File: src/rtl/hazard_ctrl.sv
`default_nettype none
// ============================================================================
// Module   : hazard_ctrl
// Purpose  : Pipeline hazard controller. Generates stall/flush controls for
//            the IF_ID and ID_EX registers, the PC stall and the EX_MEM
//            freeze. It covers three hazard classes:
//              - load-use data hazards (one bubble);
//              - taken branch/jump redirects (two bubbles, the second one
//                squashes the stale synchronous-BRAM fetch);
//              - multi-cycle data-memory/MMIO waits, with a sticky timeout
//                watchdog.
//            No register is ever stalled and flushed in the same cycle.
// Ports    : clk, rst_n (async, active low)
//            id_rs1/id_rs2, id_use_rs1/id_use_rs2 : ID source operands
//            ex_rd, ex_mem_read, ex_redirect       : EX stage status
//            mem_busy                              : MEM stage must hold
//            pc_stall, if_id_stall, if_id_flush,
//            id_ex_stall, id_ex_flush, ex_mem_stall: pipeline controls
//            stall_cycles, flush_events            : perf counters (optional)
//            mem_timeout                           : sticky watchdog flag
//            state_o                               : FSM state for debug
// Options  : `define HAZARD_PERF_CNT_EN adds the 32-bit stall_cycles and
//            flush_events counters.
// Revision : 1.0 - initial release
// ============================================================================
module hazard_ctrl #(
    parameter int TIMEOUT_W   = 8,
    parameter int MEM_TIMEOUT = 200
) (
    input  logic        clk,
    input  logic        rst_n,
    input  logic [4:0]  id_rs1,
    input  logic [4:0]  id_rs2,
    input  logic        id_use_rs1,
    input  logic        id_use_rs2,
    input  logic [4:0]  ex_rd,
    input  logic        ex_mem_read,
    input  logic        ex_redirect,
    input  logic        mem_busy,
    output logic        pc_stall,
    output logic        if_id_stall,
    output logic        if_id_flush,
    output logic        id_ex_stall,
    output logic        id_ex_flush,
    output logic        ex_mem_stall,
`ifdef HAZARD_PERF_CNT_EN
    output logic [31:0] stall_cycles,
    output logic [31:0] flush_events,
`endif
    output logic        mem_timeout,
    output logic [1:0]  state_o
);

    typedef enum logic [1:0] {
        ST_RUN      = 2'd0,
        ST_MEM_WAIT = 2'd1,
        ST_REDIRECT = 2'd2,
        ST_ILLEGAL  = 2'd3
    } state_t;

    // A timeout value wider than the counter can never be reached; in that
    // case the watchdog simply never trips instead of matching a truncated
    // value.
    localparam bit                   TIMEOUT_REACHABLE = ((MEM_TIMEOUT >> TIMEOUT_W) == 0);
    localparam logic [TIMEOUT_W-1:0] TIMEOUT_MATCH     = TIMEOUT_W'(MEM_TIMEOUT);

    state_t                 state;
    state_t                 next_state;
    logic                   lu;
    logic                   pc_stall_c;
    logic                   if_id_stall_c;
    logic                   if_id_flush_c;
    logic                   id_ex_stall_c;
    logic                   id_ex_flush_c;
    logic                   ex_mem_stall_c;
    logic                   redirect_start;
    logic [TIMEOUT_W-1:0]   wait_cnt;
    logic [TIMEOUT_W-1:0]   wait_inc;

    // ------------------------------------------------------------------
    // Load-use detection: the load in EX writes a register that the ID
    // instruction actually reads. x0 is never a real dependency.
    // ------------------------------------------------------------------
    always_comb begin
        lu = ex_mem_read && (ex_rd != 5'd0) &&
             ((id_use_rs1 && (ex_rd == id_rs1)) ||
              (id_use_rs2 && (ex_rd == id_rs2)));
    end

    // ------------------------------------------------------------------
    // State register
    // ------------------------------------------------------------------
    always_ff @(posedge clk or negedge rst_n) begin
        if (!rst_n) begin
            state <= ST_RUN;
        end else begin
            state <= next_state;
        end
    end

    // ------------------------------------------------------------------
    // Next state and controls. Priority: mem_busy, then the REDIRECT
    // second bubble, then a new redirect, then load-use.
    // While mem_busy holds, EX is frozen, so a pending ex_redirect stays
    // asserted and is serviced in the first non-busy cycle.
    // ------------------------------------------------------------------
    always_comb begin
        next_state     = ST_RUN;
        pc_stall_c     = 1'b0;
        if_id_stall_c  = 1'b0;
        if_id_flush_c  = 1'b0;
        id_ex_stall_c  = 1'b0;
        id_ex_flush_c  = 1'b0;
        ex_mem_stall_c = 1'b0;
        redirect_start = 1'b0;

        if (mem_busy) begin
            pc_stall_c     = 1'b1;
            if_id_stall_c  = 1'b1;
            id_ex_stall_c  = 1'b1;
            ex_mem_stall_c = 1'b1;
            next_state     = ST_MEM_WAIT;
        end else begin
            case (state)
                ST_REDIRECT: begin
                    // Squash the fetch issued before the redirect landed.
                    if_id_flush_c = 1'b1;
                    next_state    = ST_RUN;
                end
                ST_RUN, ST_MEM_WAIT: begin
                    if (ex_redirect) begin
                        if_id_flush_c  = 1'b1;
                        id_ex_flush_c  = 1'b1;
                        redirect_start = 1'b1;
                        next_state     = ST_REDIRECT;
                    end else if (lu) begin
                        // One bubble; next cycle the load has left EX.
                        pc_stall_c    = 1'b1;
                        if_id_stall_c = 1'b1;
                        id_ex_flush_c = 1'b1;
                    end
                end
                default: begin
                    // Unreachable encoding: recover quietly to RUN.
                    next_state = ST_RUN;
                end
            endcase
        end
    end

    // Controls are forced low for as long as reset is held, even though
    // they are otherwise purely combinational from the inputs.
    assign pc_stall     = rst_n & pc_stall_c;
    assign if_id_stall  = rst_n & if_id_stall_c;
    assign if_id_flush  = rst_n & if_id_flush_c;
    assign id_ex_stall  = rst_n & id_ex_stall_c;
    assign id_ex_flush  = rst_n & id_ex_flush_c;
    assign ex_mem_stall = rst_n & ex_mem_stall_c;
    assign state_o      = state;

    // ------------------------------------------------------------------
    // Memory-wait watchdog: counts consecutive busy edges (saturating),
    // and latches mem_timeout on the edge where the count reaches the
    // limit. It only observes; it never alters the pipeline controls.
    // ------------------------------------------------------------------
    assign wait_inc = (wait_cnt == {TIMEOUT_W{1'b1}}) ? wait_cnt : (wait_cnt + 1'b1);

    always_ff @(posedge clk or negedge rst_n) begin
        if (!rst_n) begin
            wait_cnt    <= '0;
            mem_timeout <= 1'b0;
        end else if (mem_busy) begin
            wait_cnt <= wait_inc;
            if (TIMEOUT_REACHABLE && (wait_inc == TIMEOUT_MATCH)) begin
                mem_timeout <= 1'b1;
            end
        end else begin
            wait_cnt <= '0;
        end
    end

`ifdef HAZARD_PERF_CNT_EN
    // ------------------------------------------------------------------
    // Performance counters (wrap modulo 2^32). flush_events counts the
    // first bubble of each redirect only, i.e. one event per redirect.
    // ------------------------------------------------------------------
    always_ff @(posedge clk or negedge rst_n) begin
        if (!rst_n) begin
            stall_cycles <= 32'd0;
            flush_events <= 32'd0;
        end else begin
            if (pc_stall_c) begin
                stall_cycles <= stall_cycles + 32'd1;
            end
            if (redirect_start) begin
                flush_events <= flush_events + 32'd1;
            end
        end
    end
`endif

endmodule
`default_nettype wire

File: config.mk
export PLATFORM = ihp-sg13g2
export DESIGN_NAME = hazard_ctrl
export DESIGN_NICKNAME = d
export VERILOG_FILES = /design/src/rtl/hazard_ctrl.sv
export SDC_FILE = /design/constraint.sdc
export NUM_CORES = 1
export LEC_CHECK = 0
export BUFFER_PORTS_ARGS = -buffer_cell sg13g2_buf_2
export CORE_AREA = 20 20 83 86
export DETAILED_ROUTE_END_ITERATION = 6
export DIE_AREA = 0 0 103 106
export REMOVE_ABC_BUFFERS = 1
export SLEW_MARGIN = 10
export SYNTH_ARGS = -nofsm -noshare
export SYNTH_HDL_FRONTEND = slang
export SYNTH_SLANG_ARGS = --single-unit
File: constraint.sdc
create_clock -name clk -period 2.3 [get_ports clk]
set_clock_uncertainty 0.2 [all_clocks]
set_input_delay 0.46 -clock clk [delete_from_list [all_inputs] [get_ports clk]]
set_output_delay 0.46 -clock clk [all_outputs]
set_load 0.005 [all_outputs]
==> results.toml, run 1 <==
[routing]
drt_iter0_drc = 30
wl_metal2_um = 1120
ant_nets = 0
wl_metal3_um = 1440
drc = 0
wl_um = 2600
firstDrtPassIters = 4
wl_per_cell_um = 24.0
via_per_inst = 5.85
vias = 632
routed-wl-metal4_um = 35

[place]
place_inst = 104
dp_hpwl_um = 2160
dpl_cell_area_um2 = 1460
gp_congestion = 0.650
io_buffers = 30

[clocking]
postCtsHoldBufs = 0
clk_pin_slew_ps = 60
postCtsSetupBuffers = 0
cts_num_sinks = 11
clockBufferDepth = 2
ctsResizeCount = 0
cts_tree = "done"
cts.htree.levels = 1
numCtsBuffers = 3
cts-root-buf = "buf_2"
clkLatencyLatePin_ps = 160

[sta]
setup_total_negative_slack_ps = 0
fmax_mhz = 540
hold_violations = 0
rsz0062_at_grt = "no"
slew_viol_final = 0
holdWs_ps = 89.6
setup_viol = 0
finalCriticalPeriod_ps = 1850
post-route-period-util_pct = 80.5
slew_headroom_pct = 89.8
tightestPinTransition_ps = 255
drv_fanout = 0

[synth]
yosysWarnings = 1
synth_area_um2 = 1190
synthFlopType = "dfrbpq_1"
yosysUniqueCellTypes = 22
synth-seq-area-share_pct = 45.3
synth.avg_cell_area_um2 = 15.9
synth_seq_cells = 11
syn_inst = 75

[hold_path]
hold_class = "flip-flop to flip-flop"

[setup_path]
crit_type = "input pin to primary output"
crit_required_ps = 1640
cp_max_fo = 3
arrival_ps = 1190
crit_path_start_kind = "input pin"
crit_path_end_kind = "primary output"

[run]
drv_cap = 0

[pwr]
powerDensity_nw_per_um2 = 255
leakage_nw = 150
p_total_mw = 0.379
ir_drop_mv = 0.993

[grt]
grt_use_total_pct = 3.41
antenna_found_initial = 0
grt_start_max_net_pins = 9
grt_pass1_vias = 635
globalRouteOverflowTotal = 0
grt_pass1_wl_um = 3970

[final_layout]
nets = 131
multi_input_area_um2 = 615
diodes = 0
drive_above_1_share_pct = 32.4
n_fill_cell = 240
layout.cells.non_filler = 108
seq_area_um2 = 539
fin_area_um2 = 1490
synthToLayoutAreaGrowth_pct = 25.0

[floorplan]
core_area_um2 = 3770
num_rows = 16
fp.dieW_um = 103
die_y_um = 106
ioPinCount = 31
fp.dieArea_um2 = 10900
taps = 0
start_util_pct = 31.5

[run_status]
outcome = "complete, no violations"
[area by class of cell]
| cell class | instances | area share, % |
|---|---|---|
| Multi-Input combinational cell | 58 | 41.3 |
| Clock inverter | 1 | 0.366 |
| Sequential cell | 11 | 36.2 |
| Timing Repair Buffer | 31 | 18.8 |
| Inverter | 4 | 1.46 |
| Clock buffer | 3 | 1.83 |
[final timing paths]
kind	to	slack [ps]	cells after the start	from
worst max-delay path	if_id_stall	450	6	ex_rd[3]
worst min-delay path	mem_timeout	90	1	mem_timeout
worst max register to register	wait_cnt[1]	1050	4	wait_cnt[0]
worst min register to register	mem_timeout	90	1	mem_timeout
max in group asynchronous	mem_timeout	1300	2	rst_n
min in group asynchronous	wait_cnt[5]	330	1	rst_n
[critical path, cell delays in order]
cell     delay (ps)
buf_2            70
xor2_1          110
nor4_1          180
a22oi_1         120
o21ai_1         140
buf_2           110
[cell usage after synthesis, types with 2 or more instances]
library cell  number  area [um^2]
nor3_1             3         27.2
dfrbpq_1          11          539
xor2_1             9          131
nor4_1             4         43.5
and2_1             4         36.3
nand3_1            2         18.1
nand2b_1           3         27.2
a21oi_1            9         81.6
nand2_1            5         36.3
xnor2_1            4         58.1
a21o_1             2         25.4
buf_1              2         14.5
nor2_1             3         21.8
o21ai_1            3         27.2
inv_1              4         21.8
[logic make-up (layout without fill, tap and decap cells)]
group | count (synthesis) | after routing | share of synthesized area (%)
buffers and inverters | 6 | 39 | 3.05
and+or+nand+nor | 30 | 30 | 23.6
AOI/OAI and AO/OA | 15 | 15 | 12.2
xor gates and xnor gates | 13 | 13 | 15.9
DFF | 11 | 11 | 45.3
[routing by layer]
| layer | global-route usage (%) | up-vias | part of all wire (%) |
|---|---|---|---|
| Metal1 | - | 332 | - |
| Metal2 | 7.31 | 290 | 43 |
| Metal3 | 6.42 | 10 | 55 |
| Metal4 | 0 | 0 | 1.3 |
| Metal5 | 0 | - | 0 |
[metrics by stage]
stage	setup slack (ps)	util (%)
CTS	458	39.4
finish	448	39.4
floorplan	686	-
global route	421	39.4
global placement	486	38.6
detailed placement	461	38.6
[placed cells by master (no fill, tap or decap), types with 2 or more instances in the layout]
cell type,netlist,final
buf_2,0,33
dfrbpq_1,11,11
a21oi_1,9,9
xor2_1,9,9
inv_1,4,5
nand2_1,5,5
nor4_1,4,4
and2_1,4,4
xnor2_1,4,4
nor3_1,3,3
nor2_1,3,3
o21ai_1,3,3
nand2b_1,3,3
nand3_1,2,2
a21o_1,2,2
[sequential cells by signal, indices dropped and copies added (netlist names)]
register	cells
mem_timeout	1
state_o	2
wait_cnt	8
[power by group]
part / switching (mW) / internal, mW / total (mW)
sequential: 0.00411 / 0.263 / 0.267
clock: 0.0392 / 0.0274 / 0.0667
combinational: 0.0209 / 0.0249 / 0.0458
total: 0.0642 / 0.315 / 0.379
No activity file was read; power rests on OpenSTA's default activity.
==> inputs of run 2 (changes only) <==
ABC_AREA = 1   (was unset)
clock period = 1.63 ns   (was 2.3 ns; I/O delays follow)
==> run 2 against run 1 <==
- die area stayed put
- core utilization is 3.6 points higher
- area after synthesis is 5.2% higher
- critical path depth is 2 higher
- cell area is 9.0% higher
- largest cell class unchanged
- largest power group unchanged
==> results.toml, run 2 <==
[routing]
drc = 0
wl_um = 2760
firstDrtPassIters = 4
wl_metal2_um = 1340
drt_iter0_drc = 21
ant_nets = 0
wl_metal3_um = 1330
wl_per_cell_um = 21.7
vias = 660
via_per_inst = 5.20
routed-wl-metal4_um = 81

[floorplan]
num_rows = 16
fp.dieArea_um2 = 10900
taps = 0
die_y_um = 106
fp.dieW_um = 103
core_area_um2 = 3770
start_util_pct = 33.2
ioPinCount = 31

[synth]
synthFlopType = "dfrbpq_1"
synth-simple-area-share_pct = 32.5
synth_area_um2 = 1250
yosysMostFrequentCell = "nand2_1"
synth.area.mux_share_pct = 0
synth_compound_area_share_pct = 7.97
syn_inst = 91
synth_top_area_cell = "dfrbpq_1"
synth_comb_area_leader = "simple AND/OR/NAND/NOR gates"
yosysWarnings = 1
yosysUniqueCellTypes = 21
synthTopCellsByCount = "nand2_1 (12), dfrbpq_1 (11), inv_1 (10)"
synth.avg_cell_area_um2 = 13.8
synth_xor_area_share_pct = 10.4
synth_top_area_share_pct = 43.0
synth-seq-area-share_pct = 43.0
synth_seq_cells = 11
synthTopCellsByArea = "dfrbpq_1 (43%), nand2_1 (7.0%), a21oi_1 (6.5%), xnor2_1 (5.8%), nor2_1 (5.2%)"

[final_layout]
seq_area_um2 = 539
final_cell_mix = "buf_2 (31), inv_1 (11), dfrbpq_1 (11)"
largest_register_ffs = 8
nets = 150
drive_above_1_share_pct = 32.3
top_register = "wait_cnt"
n_fill_cell = 245
fin_area_um2 = 1620
diodes = 0
mostFrequentLayoutCell = "buf_2"
synthToLayoutAreaGrowth_pct = 29.6
multi_input_area_um2 = 659

[setup_path]
cpMaxStageDelayCell = "o21ai_1"
critPathBufInv = 2
cpLargestDelayFamily = "simple AND/OR/NAND/NOR gates"
crit_path_start_kind = "input pin"
crit_required_ps = 1100
crit_path_frequent_cell = "buf_2"
crit_path_end_kind = "primary output"
arrival_ps = 1050
crit_chain = "buf_2, xor2_1, nor3_2, nand3_1, nand2_1, nand2_2, o21ai_1, buf_2"
cp_max_fo = 3
cp_slowest_stage_delay_ps = 130
crit_type = "input pin to primary output"

[pwr]
ir_drop_mv = 1.16
power.switching_mw = 0.0913
swShare_pct = 17.0
powerDensity_nw_per_um2 = 331
p_total_mw = 0.537
leakage_nw = 140
seq_power_share_pct = 69.1
pwr-share-comb_pct = 13.7
p_int_mw = 0.445
clkPwrFrac_pct = 17.2

[sta]
fmax_mhz = 636
setup_viol = 0
tightestPinTransition_ps = 261
drv_fanout = 0
post-route-period-util_pct = 96.5
slew_headroom_pct = 89.6
hold_violations = 0
slew_viol_final = 0
finalCriticalPeriod_ps = 1570
holdWs_ps = 77.3

[grt]
antenna_found_initial = 0
globalRouteOverflowTotal = 0
grt_use_total_pct = 3.81
grt_pass1_wl_um = 4360
grt_start_max_net_pins = 8
grt_pass1_vias = 694

[place]
io_buffers = 30
gp_congestion = 0.586
dpl_cell_area_um2 = 1530
dp_hpwl_um = 2340

[clocking]
cts_num_sinks = 11
cts-root-buf = "buf_2"
cts_tree = "done"
clk_pin_slew_ps = 60
numCtsBuffers = 3
clockBufferDepth = 2
postCtsHoldBufs = 0
cts.htree.levels = 1
clkLatencyLatePin_ps = 160

[run_status]
outcome = "complete, no violations"

[hold_path]
hold_class = "input pin to flip-flop"

[run]
drv_cap = 0
## run 2: cell types whose count changed in the layout (fill, tap and decap cells not counted), sizes merged, moves of 2 or more
cell / change
a21o: -2
and2: -4
buf: +3
inv: +7
nand2: +8
nand3: +2
nor2: +6
nor2b: +7
nor3: +3
nor4: -3
xor2: -5
## run 2: worst reg2reg max path, delay by kind of cell, from the launching register on
kind | cells | stage delay [ps]
buf+inv | 1 | 80
compound gates | 1 | 80
simple gates | 4 | 600
flops | 1 | 220
## run 2: final timing paths
path	startpoint	end	slack (ps)	cells past startpoint
worst max-delay path	ex_rd[0]	if_id_stall	60	8
worst min-delay path	mem_busy	state_o[0]	80	1
worst max register to register	wait_cnt[0]	wait_cnt[4]	320	6
worst min register to register	mem_timeout	mem_timeout	90	2
max in group asynchronous	rst_n	wait_cnt[4]	680	3
min in group asynchronous	rst_n	state_o[1]	170	1
## run 2: cell type report
cell class / instances / share of cell area [%]
repair buffers: 34 / 20.4
flip-flops and latches: 11 / 33.2
clock buffers: 3 / 1.68
clock inverters: 1 / 0.336
inverters: 11 / 3.80
multi-input cells: 67 / 40.6
## run 2: what timing repair did
item / 4_1_cts / 5_1_grt
endpoints found under the setup margin: 2 / 2
resized for setup: 1 / 5
setup buffers: 0 / 1
pin swaps: 0 / 4
gates cloned: 0 / 0
hold endpoints to repair: 0 / 0
## run 2: per-stage QoR
step | setup slack, ps | setup TNS, ps | utilization, % | std cells
2_1_floorplan | 279 | 0 | - | 89
3_3_place_gp | 52.7 | 0 | 40.6 | 122
3_5_place_dp | -3.42 | -5.94 | 40.6 | 122
4_1_cts | 31.0 | 0 | 41.6 | 126
5_1_grt | -0.591 | -0.591 | 43.0 | 127
6_report | 57.1 | 0 | 43.0 | 127
## run 2: power groups by stage
stage / clock, mW / sequential (mW) / combinational, mW
floorplan: 0 / 0.377 / 0.0290
global placement: 0 / 0.377 / 0.0667
detailed placement: 0 / 0.377 / 0.0686
CTS: 0.0966 / 0.371 / 0.0698
global route: 0.109 / 0.370 / 0.0815
finish: 0.0924 / 0.371 / 0.0736
## run 2: routing by layer
metal,track usage (%),share of wire [%],vias to the layer above
Metal1,-,-,372
Metal2,9.24,49,274
Metal3,6.42,48,14
Metal4,0,2.9,0
Metal5,0,0,-
## run 2: logic make-up after synthesis
| logic type | count (synthesis) |
|---|---|
| simple gates | 47 |
| flops | 11 |
| xor+xnor | 9 |
| buf+inv | 13 |
| compound gates | 11 |
==> inputs of run 3 (changes only) <==
==> constraint.sdc (replaced) <==
create_clock -name clk -period 1.63 [get_ports clk]
set_clock_uncertainty 0.2 [all_clocks]
set_input_delay 0.2445 -clock clk [delete_from_list [all_inputs] [get_ports clk]]
set_output_delay 0.2445 -clock clk [all_outputs]
set_load 0.005 [all_outputs]
==> run 3 against run 2 <==
- global-route usage is 0.23 points lower
- combinational power is 7.2% lower
- non-clock buffer count is 1 lower
- critical endpoint unchanged
- power is 0.76% lower
- sequential cell count stayed put
- critical path depth stayed put
- sequential power hardly changed
- first-iteration DRC count is 100% higher
- core utilization is 1.3 points lower
==> results.toml, run 3 (synthesis results as in run 2) <==
[run_status]
outcome = "complete, no violations"

[routing]
wl_metal2_um = 1220
routed-wl-metal4_um = 46
drc = 0
vias = 652
firstDrtPassIters = 4
wl_per_cell_um = 20.8
ant_nets = 0
drt_iter0_drc = 42
wl_um = 2620
wl_metal3_um = 1360
via_per_inst = 5.17

[sta]
setup_ws_ps = 190
finalCriticalPeriod_ps = 1440
hold_violations = 0
slew_viol_final = 0
setup_viol = 0
tightestPinTransition_ps = 232
setup_total_negative_slack_ps = 0
slew_headroom_pct = 90.7
fmax_mhz = 694
rsz0062_at_grt = "no"
holdWs_ps = 28.9
drv_fanout = 0
post-route-period-util_pct = 88.3

[setup_path]
cp_max_fo = 3
crit_path_end_kind = "primary output"
critPathBufInv = 2
r2r_cells = 6
ff2ff_setup_slack_ps = 370
crit_path_start_kind = "input pin"
r2r-end = "wait_cnt[1]"
arrival_ps = 1000
cp_slowest_stage_delay_ps = 130
crit_type = "input pin to primary output"
r2r_start = "wait_cnt[0]"
path_depth = 8
crit_chain = "buf_2, xor2_1, nor3_1, nand3_1, nand2_1, nand2_1, o21ai_1, buf_2"
crit_required_ps = 1190
cpMaxStageDelayCell = "o21ai_1"
cpLargestDelayFamily = "simple AND/OR/NAND/NOR gates"

[final_layout]
n_fill_cell = 248
drive_above_1_share_pct = 29.4
final_cell_mix = "buf_2 (33), nand2_1 (12), inv_1 (11), dfrbpq_1 (11)"
mostFrequentLayoutCell = "buf_2"
layout.cells.non_filler = 126
diodes = 0
nets = 149
largest_register_ffs = 8
synthToLayoutAreaGrowth_pct = 25.7
top_register = "wait_cnt"

[clocking]
cts_num_sinks = 11
clkLatencyLatePin_ps = 160
ctsResizeCount = 0
clk_pin_slew_ps = 60
cts_tree = "done"
clockBufferDepth = 2
cts.htree.levels = 1
numCtsBuffers = 3
cts-root-buf = "buf_2"

[floorplan]
die_y_um = 106
start_util_pct = 33.2
num_rows = 16
ioPinCount = 31
core_area_um2 = 3770
fp.dieW_um = 103
fp.dieArea_um2 = 10900
taps = 0

[grt]
grt_use_total_pct = 3.58
grt_start_max_net_pins = 9
grt_pass1_wl_um = 4280
grt_pass1_vias = 741
antenna_found_initial = 0
globalRouteOverflowTotal = 0

[place]
dp_hpwl_um = 2260
gp_congestion = 0.586
place_inst = 121
io_buffers = 30
dp_slack_ps = 178

[pwr]
leakage_nw = 143
p_total_mw = 0.533
powerDensity_nw_per_um2 = 339
ir_drop_mv = 1.07

[run]
drv_cap = 0

[hold_path]
hold_class = "input pin to flip-flop"
min_from = "mem_busy"
min_path_cells = 2
min_to = "state_o[1]"
[run 3: cell count changes in the layout (fill, tap and decap cells not counted), sizes merged]
cell	before	now
dlygate4sd3	0	1
buf	37	35
[run 3: area by class of cell]
| cell class | count | area, um^2 | share of cell area [%] |
|---|---|---|---|
| Clock buffer | 3 | 27.2 | 1.73 |
| Clock inverter | 1 | 5.44 | 0.346 |
| Inverter | 11 | 61.7 | 3.92 |
| Multi-Input combinational cell | 67 | 637 | 40.5 |
| Sequential cell | 11 | 539 | 34.3 |
| Timing Repair Buffer | 33 | 303 | 19.3 |
[run 3: layer usage]
| metal | vias to the layer above | GRT usage [%] | share of wire (%) |
|---|---|---|---|
| Metal5 | - | 0 | 0 |
| Metal4 | 0 | 0 | 1.8 |
| Metal3 | 8 | 6.48 | 52 |
| Metal1 | 369 | - | - |
| Metal2 | 275 | 8.05 | 46 |
[run 3: how the worst max path moves through the flow]
| stage | start | to | slack (ps) |
|---|---|---|---|
| final | ex_rd[4] | if_id_stall | 190 |
| after global routing | ex_rd[3] | if_id_stall | 100 |
| after CTS | ex_rd[4] | if_id_stall | 170 |
| after detailed placement | ex_rd[4] | if_id_stall | 180 |
| after global placement | ex_rd[4] | if_id_stall | 200 |
| after floorplan | id_rs1[3] | if_id_stall | 440 |
[run 3: what timing repair did]
action                                 CTS  global route
hold buffers                             1             0
endpoints found under the hold margin    1             0
setup buffers                            0             0
setup endpoints to repair                0             0
[run 3: stage by stage]
step / utilization (%) / area, um^2
after floorplan: - / 1240
after global placement: 40.4 / 1520
after detailed placement: 40.4 / 1520
after CTS: 41.7 / 1570
after global routing: 41.7 / 1570
final: 41.7 / 1570
[run 3: where the power goes]
part / switching, mW / internal [mW] / total, mW
Clock: 0.0551 / 0.0386 / 0.0938
Sequential: 0.00357 / 0.367 / 0.371
Combinational: 0.0321 / 0.0362 / 0.0683
Total: 0.0908 / 0.442 / 0.533
[run 3: worst register-to-register path, delay by kind of cell, from the launching register on]
kind            cells  stage delay, ps
simple gates        4             580
flops               1             220
buf+inv             1              70
compound gates      1              70
